$ cat config.mk
export PLATFORM = ihp-sg13g2
export DESIGN_NAME = fft_addr_gen
export DESIGN_NICKNAME = d
export VERILOG_FILES = /design/src/rtl/fft_addr_gen.sv
export SDC_FILE = /design/constraint.sdc
export NUM_CORES = 1
export LEC_CHECK = 0
export BUFFER_PORTS_ARGS = -buffer_cell sg13g2_buf_2
export CELL_PAD_IN_SITES_DETAIL_PLACEMENT = 0
export CELL_PAD_IN_SITES_GLOBAL_PLACEMENT = 1
export CORE_MARGIN = 30
export CORE_UTILIZATION = 40
export DETAILED_ROUTE_END_ITERATION = 12
export PLACE_DENSITY_LB_ADDON = 0.05
export SYNTH_ARGS = -nofsm -noshare
export SYNTH_HDL_FRONTEND = slang
export SYNTH_SLANG_ARGS = --single-unit
$ cat constraint.sdc
create_clock -name clk_i -period 2.1 [get_ports clk_i]
set_clock_uncertainty 0.15 [all_clocks]
set_input_delay 0.105 -clock clk_i [delete_from_list [all_inputs] [get_ports clk_i]]
set_output_delay 0.105 -clock clk_i [all_outputs]
set_load 0.05 [all_outputs]
$ cat src/rtl/fft_addr_gen.sv
// In-place radix-2 DIT FFT address sequencer: issues butterfly operand/twiddle reads per stage
// and replays the operand addresses as write-backs after the read+butterfly pipeline latency.
module fft_addr_gen #(
    parameter int unsigned LOG2N    = 10,
    parameter int unsigned PIPE_LAT = 5
) (
    input  logic                       clk_i,
    input  logic                       rst_i,
    input  logic                       start_i,
    output logic                       busy_o,
    output logic                       done_o,
    output logic                       rd_en_o,
    output logic [LOG2N-1:0]           rd_addr_p_o,
    output logic [LOG2N-1:0]           rd_addr_q_o,
    output logic [LOG2N-2:0]           tw_addr_o,
    output logic [$clog2(LOG2N)-1:0]   rd_stage_o,
    output logic                       wr_en_o,
    output logic [LOG2N-1:0]           wr_addr_p_o,
    output logic [LOG2N-1:0]           wr_addr_q_o
);

    localparam int SW = $clog2(LOG2N);
    localparam int CW = (PIPE_LAT > 1) ? $clog2(PIPE_LAT) : 1;

    localparam logic [1:0] StIdle   = 2'd0;
    localparam logic [1:0] StRun    = 2'd1;
    localparam logic [1:0] StDrain  = 2'd2;
    localparam logic [1:0] StFinish = 2'd3;

    localparam logic [LOG2N-2:0] KLast    = '1;
    localparam logic [SW-1:0]    SLast    = SW'(LOG2N - 1);
    localparam logic [CW-1:0]    CntLast  = CW'(PIPE_LAT - 1);

    logic [1:0]       state_q, state_d;
    logic [LOG2N-2:0] k_q, k_d;
    logic [SW-1:0]    s_q, s_d;
    logic [CW-1:0]    cnt_q, cnt_d;

    logic             busy_q, done_q, rd_en_q;
    logic [LOG2N-1:0] rd_p_q, rd_q_q;
    logic [LOG2N-2:0] tw_q;
    logic [SW-1:0]    stage_q;

    logic             dl_v_q [PIPE_LAT];
    logic [LOG2N-1:0] dl_p_q [PIPE_LAT];
    logic [LOG2N-1:0] dl_q_q [PIPE_LAT];

    logic [LOG2N-1:0] kk, half, mask, m, p_d, q_d, tw_full;
    logic [SW-1:0]    tw_sh;

    always_comb begin
        state_d = state_q;
        k_d     = k_q;
        s_d     = s_q;
        cnt_d   = cnt_q;
        unique case (state_q)
            StIdle: begin
                if (start_i) begin
                    state_d = StRun;
                    s_d     = '0;
                    k_d     = '0;
                end
            end
            StRun: begin
                if (k_q == KLast) begin
                    state_d = StDrain;
                    cnt_d   = '0;
                end else begin
                    k_d = k_q + 1'b1;
                end
            end
            StDrain: begin
                if (cnt_q == CntLast) begin
                    if (s_q != SLast) begin
                        state_d = StRun;
                        s_d     = s_q + 1'b1;
                        k_d     = '0;
                    end else begin
                        state_d = StFinish;
                    end
                end else begin
                    cnt_d = cnt_q + 1'b1;
                end
            end
            default: state_d = StIdle;
        endcase
    end

    // Addresses are computed for the read issued in the next cycle, so outputs stay registered.
    always_comb begin
        kk      = {1'b0, k_d};
        half    = LOG2N'(1) << s_d;
        mask    = ~({LOG2N{1'b1}} << s_d);
        m       = kk & mask;
        p_d     = (((kk >> s_d) << s_d) << 1) | m;
        q_d     = p_d | half;
        tw_sh   = SLast - s_d;
        tw_full = m << tw_sh;
    end

    always_ff @(posedge clk_i) begin
        if (rst_i) begin
            state_q <= StIdle;
            k_q     <= '0;
            s_q     <= '0;
            cnt_q   <= '0;
            busy_q  <= 1'b0;
            done_q  <= 1'b0;
            rd_en_q <= 1'b0;
            rd_p_q  <= '0;
            rd_q_q  <= '0;
            tw_q    <= '0;
            stage_q <= '0;
        end else begin
            state_q <= state_d;
            k_q     <= k_d;
            s_q     <= s_d;
            cnt_q   <= cnt_d;
            busy_q  <= (state_d == StRun) || (state_d == StDrain);
            done_q  <= (state_d == StFinish);
            rd_en_q <= (state_d == StRun);
            if (state_d == StRun) begin
                rd_p_q  <= p_d;
                rd_q_q  <= q_d;
                tw_q    <= tw_full[LOG2N-2:0];
                stage_q <= s_d;
            end
        end
    end

    // Each stage keeps the address of the last valid entry, so write addresses hold when idle.
    always_ff @(posedge clk_i) begin
        if (rst_i) begin
            for (int i = 0; i < int'(PIPE_LAT); i++) begin
                dl_v_q[i] <= 1'b0;
                dl_p_q[i] <= '0;
                dl_q_q[i] <= '0;
            end
        end else begin
            dl_v_q[0] <= rd_en_q;
            if (rd_en_q) begin
                dl_p_q[0] <= rd_p_q;
                dl_q_q[0] <= rd_q_q;
            end
            for (int i = 1; i < int'(PIPE_LAT); i++) begin
                dl_v_q[i] <= dl_v_q[i-1];
                if (dl_v_q[i-1]) begin
                    dl_p_q[i] <= dl_p_q[i-1];
                    dl_q_q[i] <= dl_q_q[i-1];
                end
            end
        end
    end

    assign busy_o      = busy_q;
    assign done_o      = done_q;
    assign rd_en_o     = rd_en_q;
    assign rd_addr_p_o = rd_p_q;
    assign rd_addr_q_o = rd_q_q;
    assign tw_addr_o   = tw_q;
    assign rd_stage_o  = stage_q;
    assign wr_en_o     = dl_v_q[PIPE_LAT-1];
    assign wr_addr_p_o = dl_p_q[PIPE_LAT-1];
    assign wr_addr_q_o = dl_q_q[PIPE_LAT-1];

endmodule

Yosys cells after proc, flatten, opt, wreduce, memory -nomap -nowiden
Memories as Yosys holds them, arrays and structs flattened.
Index checks and enable logic that the tools add are counted.
{ "word_totals": {"regBits": 54, "ramBits": 105, "inputBits": 3, "elab_cells": 106, "mem_count": 3} }
{ "classes": {"addsub": 4, "eq_ne": 10, "shift": 5, "n_mux": 50, "bitwise": 19, "reduce_logical": 4} }
{ "memory_table": {"columns": ["memory", "words", "word_bits", "read_ports", "rd_ports_with_merged_regs", "wr", "line", "source"], "rows": [
  ["dl_p_q", 5, 10, 5, 0, 5, "45", "logic [LOG2N-1:0] dl_p_q [PIPE_LAT];"],
  ["dl_q_q", 5, 10, 5, 0, 5, "46", "logic [LOG2N-1:0] dl_q_q [PIPE_LAT];"],
  ["dl_v_q", 5, 1, 5, 0, 5, "44", "logic dl_v_q [PIPE_LAT];"]
]} }
{ "ops": {"columns": ["operator", "count"], "rows": [
  ["2-to-1 mux 10 bit", 10],
  ["2-to-1 mux 9 bit", 4],
  ["one-hot mux 9 bit (3 select lines)", 1],
  ["2-to-1 mux 1 bit", 23],
  ["OR 10 bit", 2],
  ["<< shifter 10 x 4 -> 9 bit", 2],
  ["OR 1 bit", 15],
  ["2-to-1 mux 4 bit", 3],
  ["AND 9 x 10 -> 10 bit", 1],
  ["inverter 10 bit", 1],
  ["<< shifter 1 x 4 -> 10 bit (first input constant)", 1],
  ["<< shifter 10 x 4 -> 10 bit (first input constant)", 1],
  ["right shift 9 x 4 -> 10 bit", 1],
  ["adder 9 x 1 -> 9 bit (second input constant)", 1],
  ["== test 9 bit (second input constant)", 1],
  ["2-to-1 mux 2 bit", 4],
  ["one-hot mux 4 bit (2 select lines)", 1],
  ["== test 2 bit (second input constant)", 3],
  ["2-to-1 mux 3 bit", 2],
  ["one-hot mux 2 bit (3 select lines)", 1],
  ["one-hot mux 3 bit (2 select lines)", 1],
  ["adder 4 x 1 -> 4 bit (second input constant)", 1],
  ["== test 2 x 1 -> 1 bit (second input constant)", 2],
  ["inequality test 2 bit (second input constant)", 2],
  ["other kinds (8)", 8]
]} }

Logic depth before layout (Yosys ltp)
Gate-level depths: netlist (run 1).
{ "logic_depth": {"ltp_word": 9, "ltp_mapped": 14, "ltp_nobuf": 10} }

Least setup slack after synthesis (run 1)
OpenSTA, ideal clock, no wires.
{ "synth_path": {"path_kind": "reg2reg", "start": "reg cnt_q[0]", "end": "reg rd_q_q[5], in the netlist rd_addr_q_o[5]", "setup_ns": 0.131, "t_arrival_ns": 1.792, "required_time_ns": 1.819, "setup_slack_ns": 0.027, "path_stages_with_launch": 13, "path_buffers": 2, "period_less_slack_ns": 2.073, "path_cell_list": "dfrbpq_1 > buf_16 > nand2b_2 > nor3_2 > mux2_2 > buf_2 > nand4_1 > and4_1 > nand3_1 > a221oi_1 > nand2_1 > a221oi_1 > a22oi_1"} }
{ "synth_via": {"elab_chain_len": 8, "word_cells_on_any_way": 16, "cone_classes": "eq/ne: 2; shift: 4; mux: 6; bitwise: 4"} }
{ "synth_lines": {"columns": ["item", "line", "source"], "rows": [
  ["start, declared", "37", "logic [CW-1:0] cnt_q, cnt_d;"],
  ["start signal, assigned", "118", "cnt_q <= cnt_d;"],
  ["== test 3 bit *", "73", "if (cnt_q == CntLast) begin"],
  ["parallel branches: the longest is 7 deep, another holds right shift 9 x 4 -> 10 bit", null, null],
  ["end signal, assigned", "124", "rd_q_q <= q_d;"],
  ["end, declared", "40", "logic [LOG2N-1:0] rd_p_q, rd_q_q;"]
]} }
Mark *: on every way between the ends.
A chain may end at the register's enable or synchronous reset.

Worst setup path after layout (run 1)
{ "layout_path": {"start": "reg cnt_q[0]", "end": "reg rd_q_q[2], in the netlist rd_addr_q_o[2]"} }
Same word-level chain as after synthesis.

==> metrics.txt, run 1 <==
overall routing resource usage 6.13%; delay of the slowest critical-path stage 270 ps; largest net degree at the start of global routing 17; CTS clock-pin slew for the worst setup and hold paths 30 ps; Via density 5.45; largest fanout on the critical path 5; Cell Count, Final, Fillers Out 1309; Hold/Removal Path Class in -> reg; Seq/Total Area, Yosys 51.3%; kind of critical path reg -> reg; Die X 255 µm; RR Startpoint cnt_q[0]; ANT nets after route 0; Tcrit/Tclk final 103%; CP startpoint kind register; top cell family by delay on the critical path compound AO/OA/AOI/OAI gates; Post-synth top cells dfrbpq_1, a21oi_1, nand2_1; First-pass DRT Iterations 4; Worst Path Required 2190 ps; library cells used by synthesis 39; Worst IR Drop VDD 0.0140 V; fin util 51.1%; post-synthesis xor/xnor area fraction 0.478%; HP Start start_i; largest area contributor in the netlist dfrbpq_1; H-tree depth 5; clk root buf buf_8; WP data arrival 2250 ps; Pleak 1.23 µW; WL final 30300 µm; achievable clock frequency 465 MHz; Avg Inst Size Synth 15.9 µm²; failing checks max-fanout violations, negative setup slack; mean routed wirelength per cell 23.2 µm; clock buffer count from CTS 49; min Tclk post-route 2150 ps; status finished, violations left; gr ovfl total 0; post-synthesis mux area share 1.60%; Hold WS 128 ps; first-pass GRT wire length 47100 µm; Setup WS post-layout -52.6 ps; Compound-Gate Fraction of Synth Area 15.0%; Ys Warns 2; count of final setup violators 5; number of DRC markers in iteration 0 327; max-cap violations 0; # IOs 60; predominant post-synthesis flop cell dfrbpq_1; Antenna diodes 0; Vias 7138; CP Launch Point cnt_q[0]; number of max-fanout violations in the final report 1; Setup WS pre-CTS -23.2 ps; Synth top area share 51.3%; Synth area leaders dfrbpq_1, a21oi_1, nand2b_1; Mapped Cells 954; most numerous cell in the Yosys netlist dfrbpq_1; Clock Latency Late Sink 370 ps; initial antenna violation count 0; share of cells above drive strength 1 14.9%; Post-Syn Area 15200 µm²; most used cell, CP a221oi_1; Initial Util 40.5%; Synth Register Bits 159; critical path's slowest cell mux2_2; Worst slew margin 90.1%; Placed Cells 1233; RSZ-0062 raised after global routing yes; Port Buf Inserts 59; vias in the first global route 7438; # DRC 0; cells along the critical path nand2b_2 > nor3_2 > mux2_2 > buf_8 > a221oi_1 > or2_1 > a21oi_2 > a221oi_1 > buf_2 > nand2_2 > a221oi_1 > buf_2 > a22oi_1; core area 37500 µm²; area share of and/or/nand/nor cells after synthesis 23.9%; CTS Sinks 159; gpl congestion 0.490; TritonCTS clock tree done; CP Capture Type register; WP buf/inv 3; pwr/cell area 408 nW/µm²; die area 64900 µm²; area delta synth->final 26.1%; Post-layout nets 1313; # Taps 0; Worst Max-Slew Pin Slew 249 ps; DP HPWL 23400 µm; Die Y-Extent 255 µm; setup TNS -150 ps; Max clock buf depth 3; Slew Limit Fails 0; Fin. Hold Viols 0; largest family of logic cells by synthesized area simple AND/OR/NAND/NOR gates; Cell Rows 51
-- where the power goes --
| group | switching [µW] | total, µW | internal, µW |
|---|---|---|---|
| logic | 230 | 354 | 123 |
| clock network | 1010 | 3260 | 2260 |
| registers | 23.8 | 4190 | 4160 |
| total | 1260 | 7810 | 6540 |
-- final timing paths --
path | cells after the start | slack, ps | end
max | 13 | -50 | rd_addr_q_o[2]
min | 6 | 130 | k_q[7]
max reg2reg | 13 | -50 | rd_addr_q_o[2]
min reg2reg | 2 | 140 | dl_p_q[0][26]
-- registers in the layout, indices dropped and copies added (netlist names) --
name,count
rd_stage_o,4
state_q,2
busy_o,1
dl_q_q,50
rd_en_o,1
done_o,1
rd_addr_p_o,10
k_q,9
dl_v_q,5
cnt_q,3
rd_addr_q_o,10
tw_addr_o,9
s_q,4
dl_p_q,50
-- tightest hold or removal path, stage by stage --
cell	delay (ps)
buf_2	80
o21ai_1	90
buf_8	100
a21oi_2	80
buf_1	90
nor3_1	60
-- cells in the final DEF, fill, tap and decap left out, drive strengths merged --
cell,synthesis,layout
nand4,7,7
nand2b,119,119
xnor2,5,5
buf,104,299
a221oi,24,24
nor3,27,27
dlygate4sd3,0,1
inv,16,17
and3,2,2
nand3,16,16
o21ai,31,31
nor2b,14,14
nor4,8,8
and4,2,2
or2,7,7
mux2,13,13
a22oi,22,22
and2,9,9
tiehi,1,159
a21o,4,4
dfrbpq,159,159
or3,1,1
a21oi,149,149
nor2,70,70
or4,3,3
nand3b,3,3
nand2,138,138
-- layer usage --
layer / track usage, % / routed length (µm)
Metal2: 16.1 / 17500
Metal3: 9.09 / 12000
Metal4: 0.133 / 857
Metal5: 0 / 0
-- cells by family after synthesis --
group,Yosys count
simple gates,426
compound gates,230
flops,159
buf+inv,120
mux,13
xor+xnor,5
other cells,1
-- metrics by stage --
stage | power, µW | instance area [µm²]
after floorplan | 4460 | 16300
after global placement | 4560 | 17100
after detailed placement | 4570 | 17100
after CTS | 7870 | 18700
after global routing | 8060 | 19200
final | 7810 | 19200
-- what timing repair did --
item / CTS / global route
cloned: 0 / 0
setup buffers: 1 / 26
hold endpoints to repair: 16 / 0
pin swaps: 2 / 36
hold buffers: 1 / 0
resized for setup: 5 / 42
endpoints found under the setup margin: 4 / 22
-- cell type report --
class / instances / area [µm²]
Fill cell: 2238 / 18300
Clock inverter: 1 / 5.44
Clock buffer: 49 / 1500
Tie cell: 159 / 1150
Sequential cell: 159 / 7790
Timing Repair Buffer: 251 / 2230
Multi-Input combinational cell: 674 / 6380
Inverter: 16 / 88.9
Note: power is estimated with default switching activity, not from simulation.
==> inputs of run 2 (changes only) <==
SKIP_LAST_GASP = 1   (was default)
==> run 2 against run 1 <==
Net effect:
- the run still ends with max-fanout violations, negative setup slack unresolved
- sequential power barely moved
- combinational power is essentially flat
- global-route usage barely moved
- worst setup slack improved by 18 ps
- design area shrank 0.43%
- wire length fell by 0.69%
- total power is essentially flat
- hold slack improved by 7.7 ps
- register-to-register slack better by 20 ps
- critical path depth is the same
- count of clock-buffer cells in the layout unchanged
- critical path type unchanged
==> metrics.txt, run 2 (same netlist as run 1, synthesis figures left out) <==
number of DRC markers in iteration 0 304; clk root buf buf_8; WP buf/inv 3; initial antenna violation count 0; # DRC 0; Antenna diodes 0; Setup WS post-layout -35.1 ps; CP Launch Point cnt_q[0]; Reg-to-Reg End rd_addr_q_o[2]; most used cell, CP a221oi_1; area delta synth->final 25.6%; Initial Util 40.5%; Int Power 6540 µW; GRT Max-Usage Layer Metal2; setup TNS -50.7 ps; mean routed wirelength per cell 23.1 µm; Post-layout nets 1309; min Tclk post-route 2140 ps; Metal4 Track Usage GR 0.133%; Die Y-Extent 255 µm; Psw 1260 µW; largest net degree at the start of global routing 17; status finished, violations left; TritonCTS clock tree done; CP Capture Type register; routed wl Metal3 12000 µm; # Taps 0; count of final setup violators 2; failing checks max-fanout violations, negative setup slack; kind of critical path reg -> reg; # IOs 60; Switching Share 16.1%; combinational share of power 4.5%; WL final 30100 µm; first-pass GRT wire length 47100 µm; CTS Sinks 159; Metal4 WL 1100 µm; Worst Max-Slew Pin Slew 244 ps; Port Buf Inserts 59; gpl congestion 0.490; Max clock buf depth 3; core area 37500 µm²; largest fanout on the critical path 5; top flop regs dl_p_q x50, dl_q_q x50; Worst R2R Setup Slack -40 ps; most common cell after layout, fill and taps aside tiehi; Final Power 7810 µW; gr ovfl total 0; Worst Reg-to-Reg Cells 13; H-tree depth 5; Pleak 1.23 µW; Worst slew margin 90.3%; Worst setup endpoint rd_addr_q_o[2]; Via density 5.46; WL Metal2 17000 µm; CTS clock-pin slew for the worst setup and hold paths 30 ps; cells along the critical path nand2b_2 > nor3_2 > mux2_2 > buf_8 > a221oi_1 > or2_1 > a21oi_2 > a221oi_1 > buf_2 > nand2_2 > a221oi_1 > buf_2 > a22oi_1; CP startpoint kind register; most frequent cells in the layout tiehi, dfrbpq_1, buf_1; Flop pwr share 53.7%; WP data arrival 2230 ps; overall routing resource usage 6.13%; achievable clock frequency 468 MHz; delay of the slowest critical-path stage 270 ps; Cell Rows 51; Worst IR Drop VDD 0.0140 V; First-pass DRT Iterations 4; die area 64900 µm²; critical path's slowest cell mux2_2; Slew Limit Fails 0; top cell family by delay on the critical path compound AO/OA/AOI/OAI gates; RR Startpoint cnt_q[0]; RSZ-0062 raised after global routing yes; ANT nets after route 0; Hold/Removal Path Class in -> reg; Worst path depth 13; DP HPWL 23400 µm; max-cap violations 0; Clock Latency Late Sink 370 ps; number of max-fanout violations in the final report 1; vias in the first global route 7434; pwr/cell area 409 nW/µm²; Clk pwr share 41.8%; Filler cells 2236; Vias 7119; Fin. Hold Viols 0; Tcrit/Tclk final 102%; Metal2 Use GR 16.1%; Worst Path Required 2190 ps; Die X 255 µm; Metal3 Usage GRT 9.08%; clock buffer count from CTS 49; share of cells above drive strength 1 14.4%
-- run 2: how the worst min path moves through the flow --
stage,startpoint,to,slack (ps),cells after the start
final,start_i,k_q[7],140,6
after global routing,start_i,k_q[7],140,6
after CTS,start_i,s_q[0],70,5
after detailed placement,dl_q_q[0][36],dl_q_q[0][46],140,2
after global placement,dl_q_q[0][18],dl_q_q[0][28],130,2
after floorplan,dl_p_q[0][9],dl_p_q[0][19],120,2
-- run 2: per-stage QoR --
| step | setup slack (ps) | hold slack, ps | util, % | cells | area [µm²] |
|---|---|---|---|---|---|
| after global routing | -138 | 139 | 50.9 | 1305 | 19100 |
| after floorplan | 26.6 | 123 | - | 1112 | 16300 |
| after CTS | -11.6 | 68.7 | 49.8 | 1285 | 18700 |
| after detailed placement | -23.2 | 135 | 45.7 | 1233 | 17100 |
| after global placement | -27.5 | 131 | 45.7 | 1233 | 17100 |
| final | -35.1 | 136 | 50.9 | 1305 | 19100 |
-- run 2: area by class of cell --
class | instances | area (µm²) | area share, %
Clock inverter | 1 | 5.44 | 0.0285
Sequential cell | 159 | 7790 | 40.9
Clock buffer | 49 | 1500 | 7.89
Tie cell | 159 | 1150 | 6.05
Multi-Input combinational cell | 674 | 6340 | 33.3
Inverter | 16 | 88.9 | 0.466
Timing Repair Buffer | 247 | 2180 | 11.4
-- run 2: routing by layer --
metal	vias up	part of all wire, %
Metal3	113	40
Metal4	0	3.6
Metal2	3120	57
Metal5	-	0
Metal1	3886	-
-- run 2: worst register-to-register path, stage delays in order, from the launching register on --
cell and delay [ps]:
dfrbpq_1 170, nand2b_2 130, nor3_2 130, mux2_2 270, buf_8 110, a221oi_1 110, or2_1 150, a21oi_2 60
a221oi_1 150, buf_2 140, nand2_2 50, a221oi_1 200, buf_2 130, a22oi_1 60
-- run 2: power by group through the flow --
stage               sequential, µW  combinational, µW  clock (µW)
detailed placement            4220                342           0
floorplan                     4260                193           0
finish                        4190                351        3270
CTS                           4190                344        3340
global placement              4220                342           0
global route                  4190                390        3480
-- run 2: timing repair --
item / CTS / global route
hold endpoints to repair: 16 / 0
pin swaps: 1 / 26
setup endpoints to repair: 4 / 22
gates resized for setup: 4 / 37
setup buffers: 1 / 22
hold buffers: 1 / 0
==> inputs of run 3 (changes only) <==
CORE_UTILIZATION = 24   (was 40)
==> run 3 against run 2 <==
Net effect:
- the flow still finishes with violations (max-fanout violations, negative setup slack)
- largest power group unchanged
- combinational power grew 10%
- cell count rose by 6.1%
- design area rose by 3.6%
==> metrics.txt, run 3 (same netlist as run 1, synthesis figures left out) <==
HP Start dl_p_q[0][32]; TritonCTS clock tree done; WP data arrival 2250 ps; Final Power 7920 µW; combinational share of power 4.9%; H-tree depth 5; Max clock buf depth 3; routed wl Metal3 16400 µm; RR Startpoint state_q[0]; pwr/cell area 401 nW/µm²; largest fanout on the critical path 6; ANT nets after route 0; Clk pwr share 42.2%; WP buf/inv 4; clk root buf buf_8; FF/Latch Area 7790 µm²; initial antenna violation count 0; Worst IR Drop VDD 0.00507 V; # DRC 0; first-pass GRT wire length 56100 µm; Worst Path Required 2200 ps; top cell family by delay on the critical path compound AO/OA/AOI/OAI gates; Antenna diodes 0; Fin. Hold Viols 0; most used cell, CP buf_2; Port Buf Inserts 59; number of DRC markers in iteration 0 311; Switching Share 17.1%; Setup WS post-layout -55.0 ps; Setup WS pre-CTS -214 ps; status finished, violations left; number of max-fanout violations in the final report 1; Int Power 6560 µW; Cell Rows 66; overall routing resource usage 5.03%; Die Y-Extent 312 µm; Post-layout nets 1389; Vias 7539; Psw 1360 µW; area delta synth->final 30.1%; fin util 31.5%; Tcrit/Tclk final 103%; CP Capture Type register; Worst Max-Slew Pin Slew 287 ps; # IOs 60; max-cap violations 0; Pleak 2.74 µW; Flop pwr share 52.9%; WL final 37100 µm; Filler cells 4320; clock buffer count from CTS 49; critical path's slowest cell mux2_2; # Taps 0; CTS clock-pin slew for the worst setup and hold paths 30 ps; Worst slew margin 88.5%; share of cells above drive strength 1 15.9%; Hold WS 141 ps; gpl congestion 0.488; CP Launch Point state_q[0]; Slew Limit Fails 0; mean routed wirelength per cell 26.8 µm; Die X 312 µm; die area 97100 µm²; cells along the critical path nand2b_2 > nor3_2 > mux2_2 > buf_2 > buf_1 > nand3b_1 > o21ai_1 > o21ai_1 > a221oi_1 > buf_2 > nand2_2 > a221oi_1 > buf_2 > a22oi_1; DP HPWL 28900 µm; min Tclk post-route 2160 ps; kind of critical path reg -> reg; achievable clock frequency 464 MHz; most common cell after layout, fill and taps aside buf_1; CTS Sinks 159; Clock Latency Late Sink 370 ps; CP startpoint kind register; Initial Util 24.2%; largest net degree at the start of global routing 17; top flop regs dl_p_q x50, dl_q_q x50; WL Metal2 20200 µm; RSZ-0062 raised after global routing yes; vias in the first global route 8106; Hold/Removal Path Class reg -> reg; count of final setup violators 10; gr ovfl total 0; most frequent cells in the layout buf_1, tiehi, dfrbpq_1; delay of the slowest critical-path stage 190 ps; core area 62600 µm²; failing checks max-fanout violations, negative setup slack; Metal4 WL 476 µm; Via density 5.44; Multi-input gate area 6380 µm²; First-pass DRT Iterations 4; Top Layer Used Metal4
-- run 3: cell count changes in the layout (fill, tap and decap cells not counted), moves of 2 or more --
cell	change
nand2_2	+2
buf_1	+58
buf_2	+17
buf_4	+3
nand2_1	-2
buf_8	+3
nor2_1	-4
nor2_2	+4
nor3_1	-2
nor3_2	+2
-- run 3: metrics by stage --
step	area (µm²)	std cells	setup TNS, ps
floorplan	16300	1112	0
global placement	17600	1291	-2510
detailed placement	17600	1291	-2270
CTS	19400	1365	-25.5
global route	19800	1385	-2210
finish	19800	1385	-242
-- run 3: tightest hold or removal path, cell delays in order (launching register included) --
cell,delay (ps)
dfrbpq_1,170
nand2_1,30
a21oi_1,50
-- run 3: area by class of cell --
type,count,area share (%)
flip-flops and latches,159,39.5
multi-input cells,674,32.3
repair buffers,327,14.3
clock buffers,49,7.61
tie cells,159,5.84
inverters,16,0.450
clock inverters,1,0.0276
-- run 3: path summary, 6_finish.rpt --
| path | slack [ps] | end | cells past startpoint |
|---|---|---|---|
| worst min-delay path | 140 | dl_p_q[0][42] | 2 |
| worst max register to register | -60 | rd_addr_q_o[5] | 14 |
| worst max-delay path | -60 | rd_addr_q_o[5] | 14 |
| worst min register to register | 140 | dl_p_q[0][42] | 2 |
-- run 3: repair_timing --
item                                   in CTS  in global routing
endpoints found under the hold margin       5                  0
setup buffers                              23                 21
hold buffers                                1                  0
gates resized for setup                    15                 45
setup endpoints to repair                  21                 35
pin swaps                                  22                 24
-- run 3: power groups by stage --
stage | sequential, µW | clock [µW] | combinational (µW)
after detailed placement | 4230 | 0 | 372
after global routing | 4190 | 3590 | 430
after global placement | 4230 | 0 | 375
after CTS | 4190 | 3440 | 383
after floorplan | 4260 | 0 | 193
final | 4190 | 3340 | 387
-- run 3: layer usage --
metal / global-route usage [%] / vias to the layer above
Metal2: 12.3 / 3436
Metal5: 0 / -
Metal1: - / 4035
Metal3: 8.22 / 68
Metal4: 0.0218 / 0
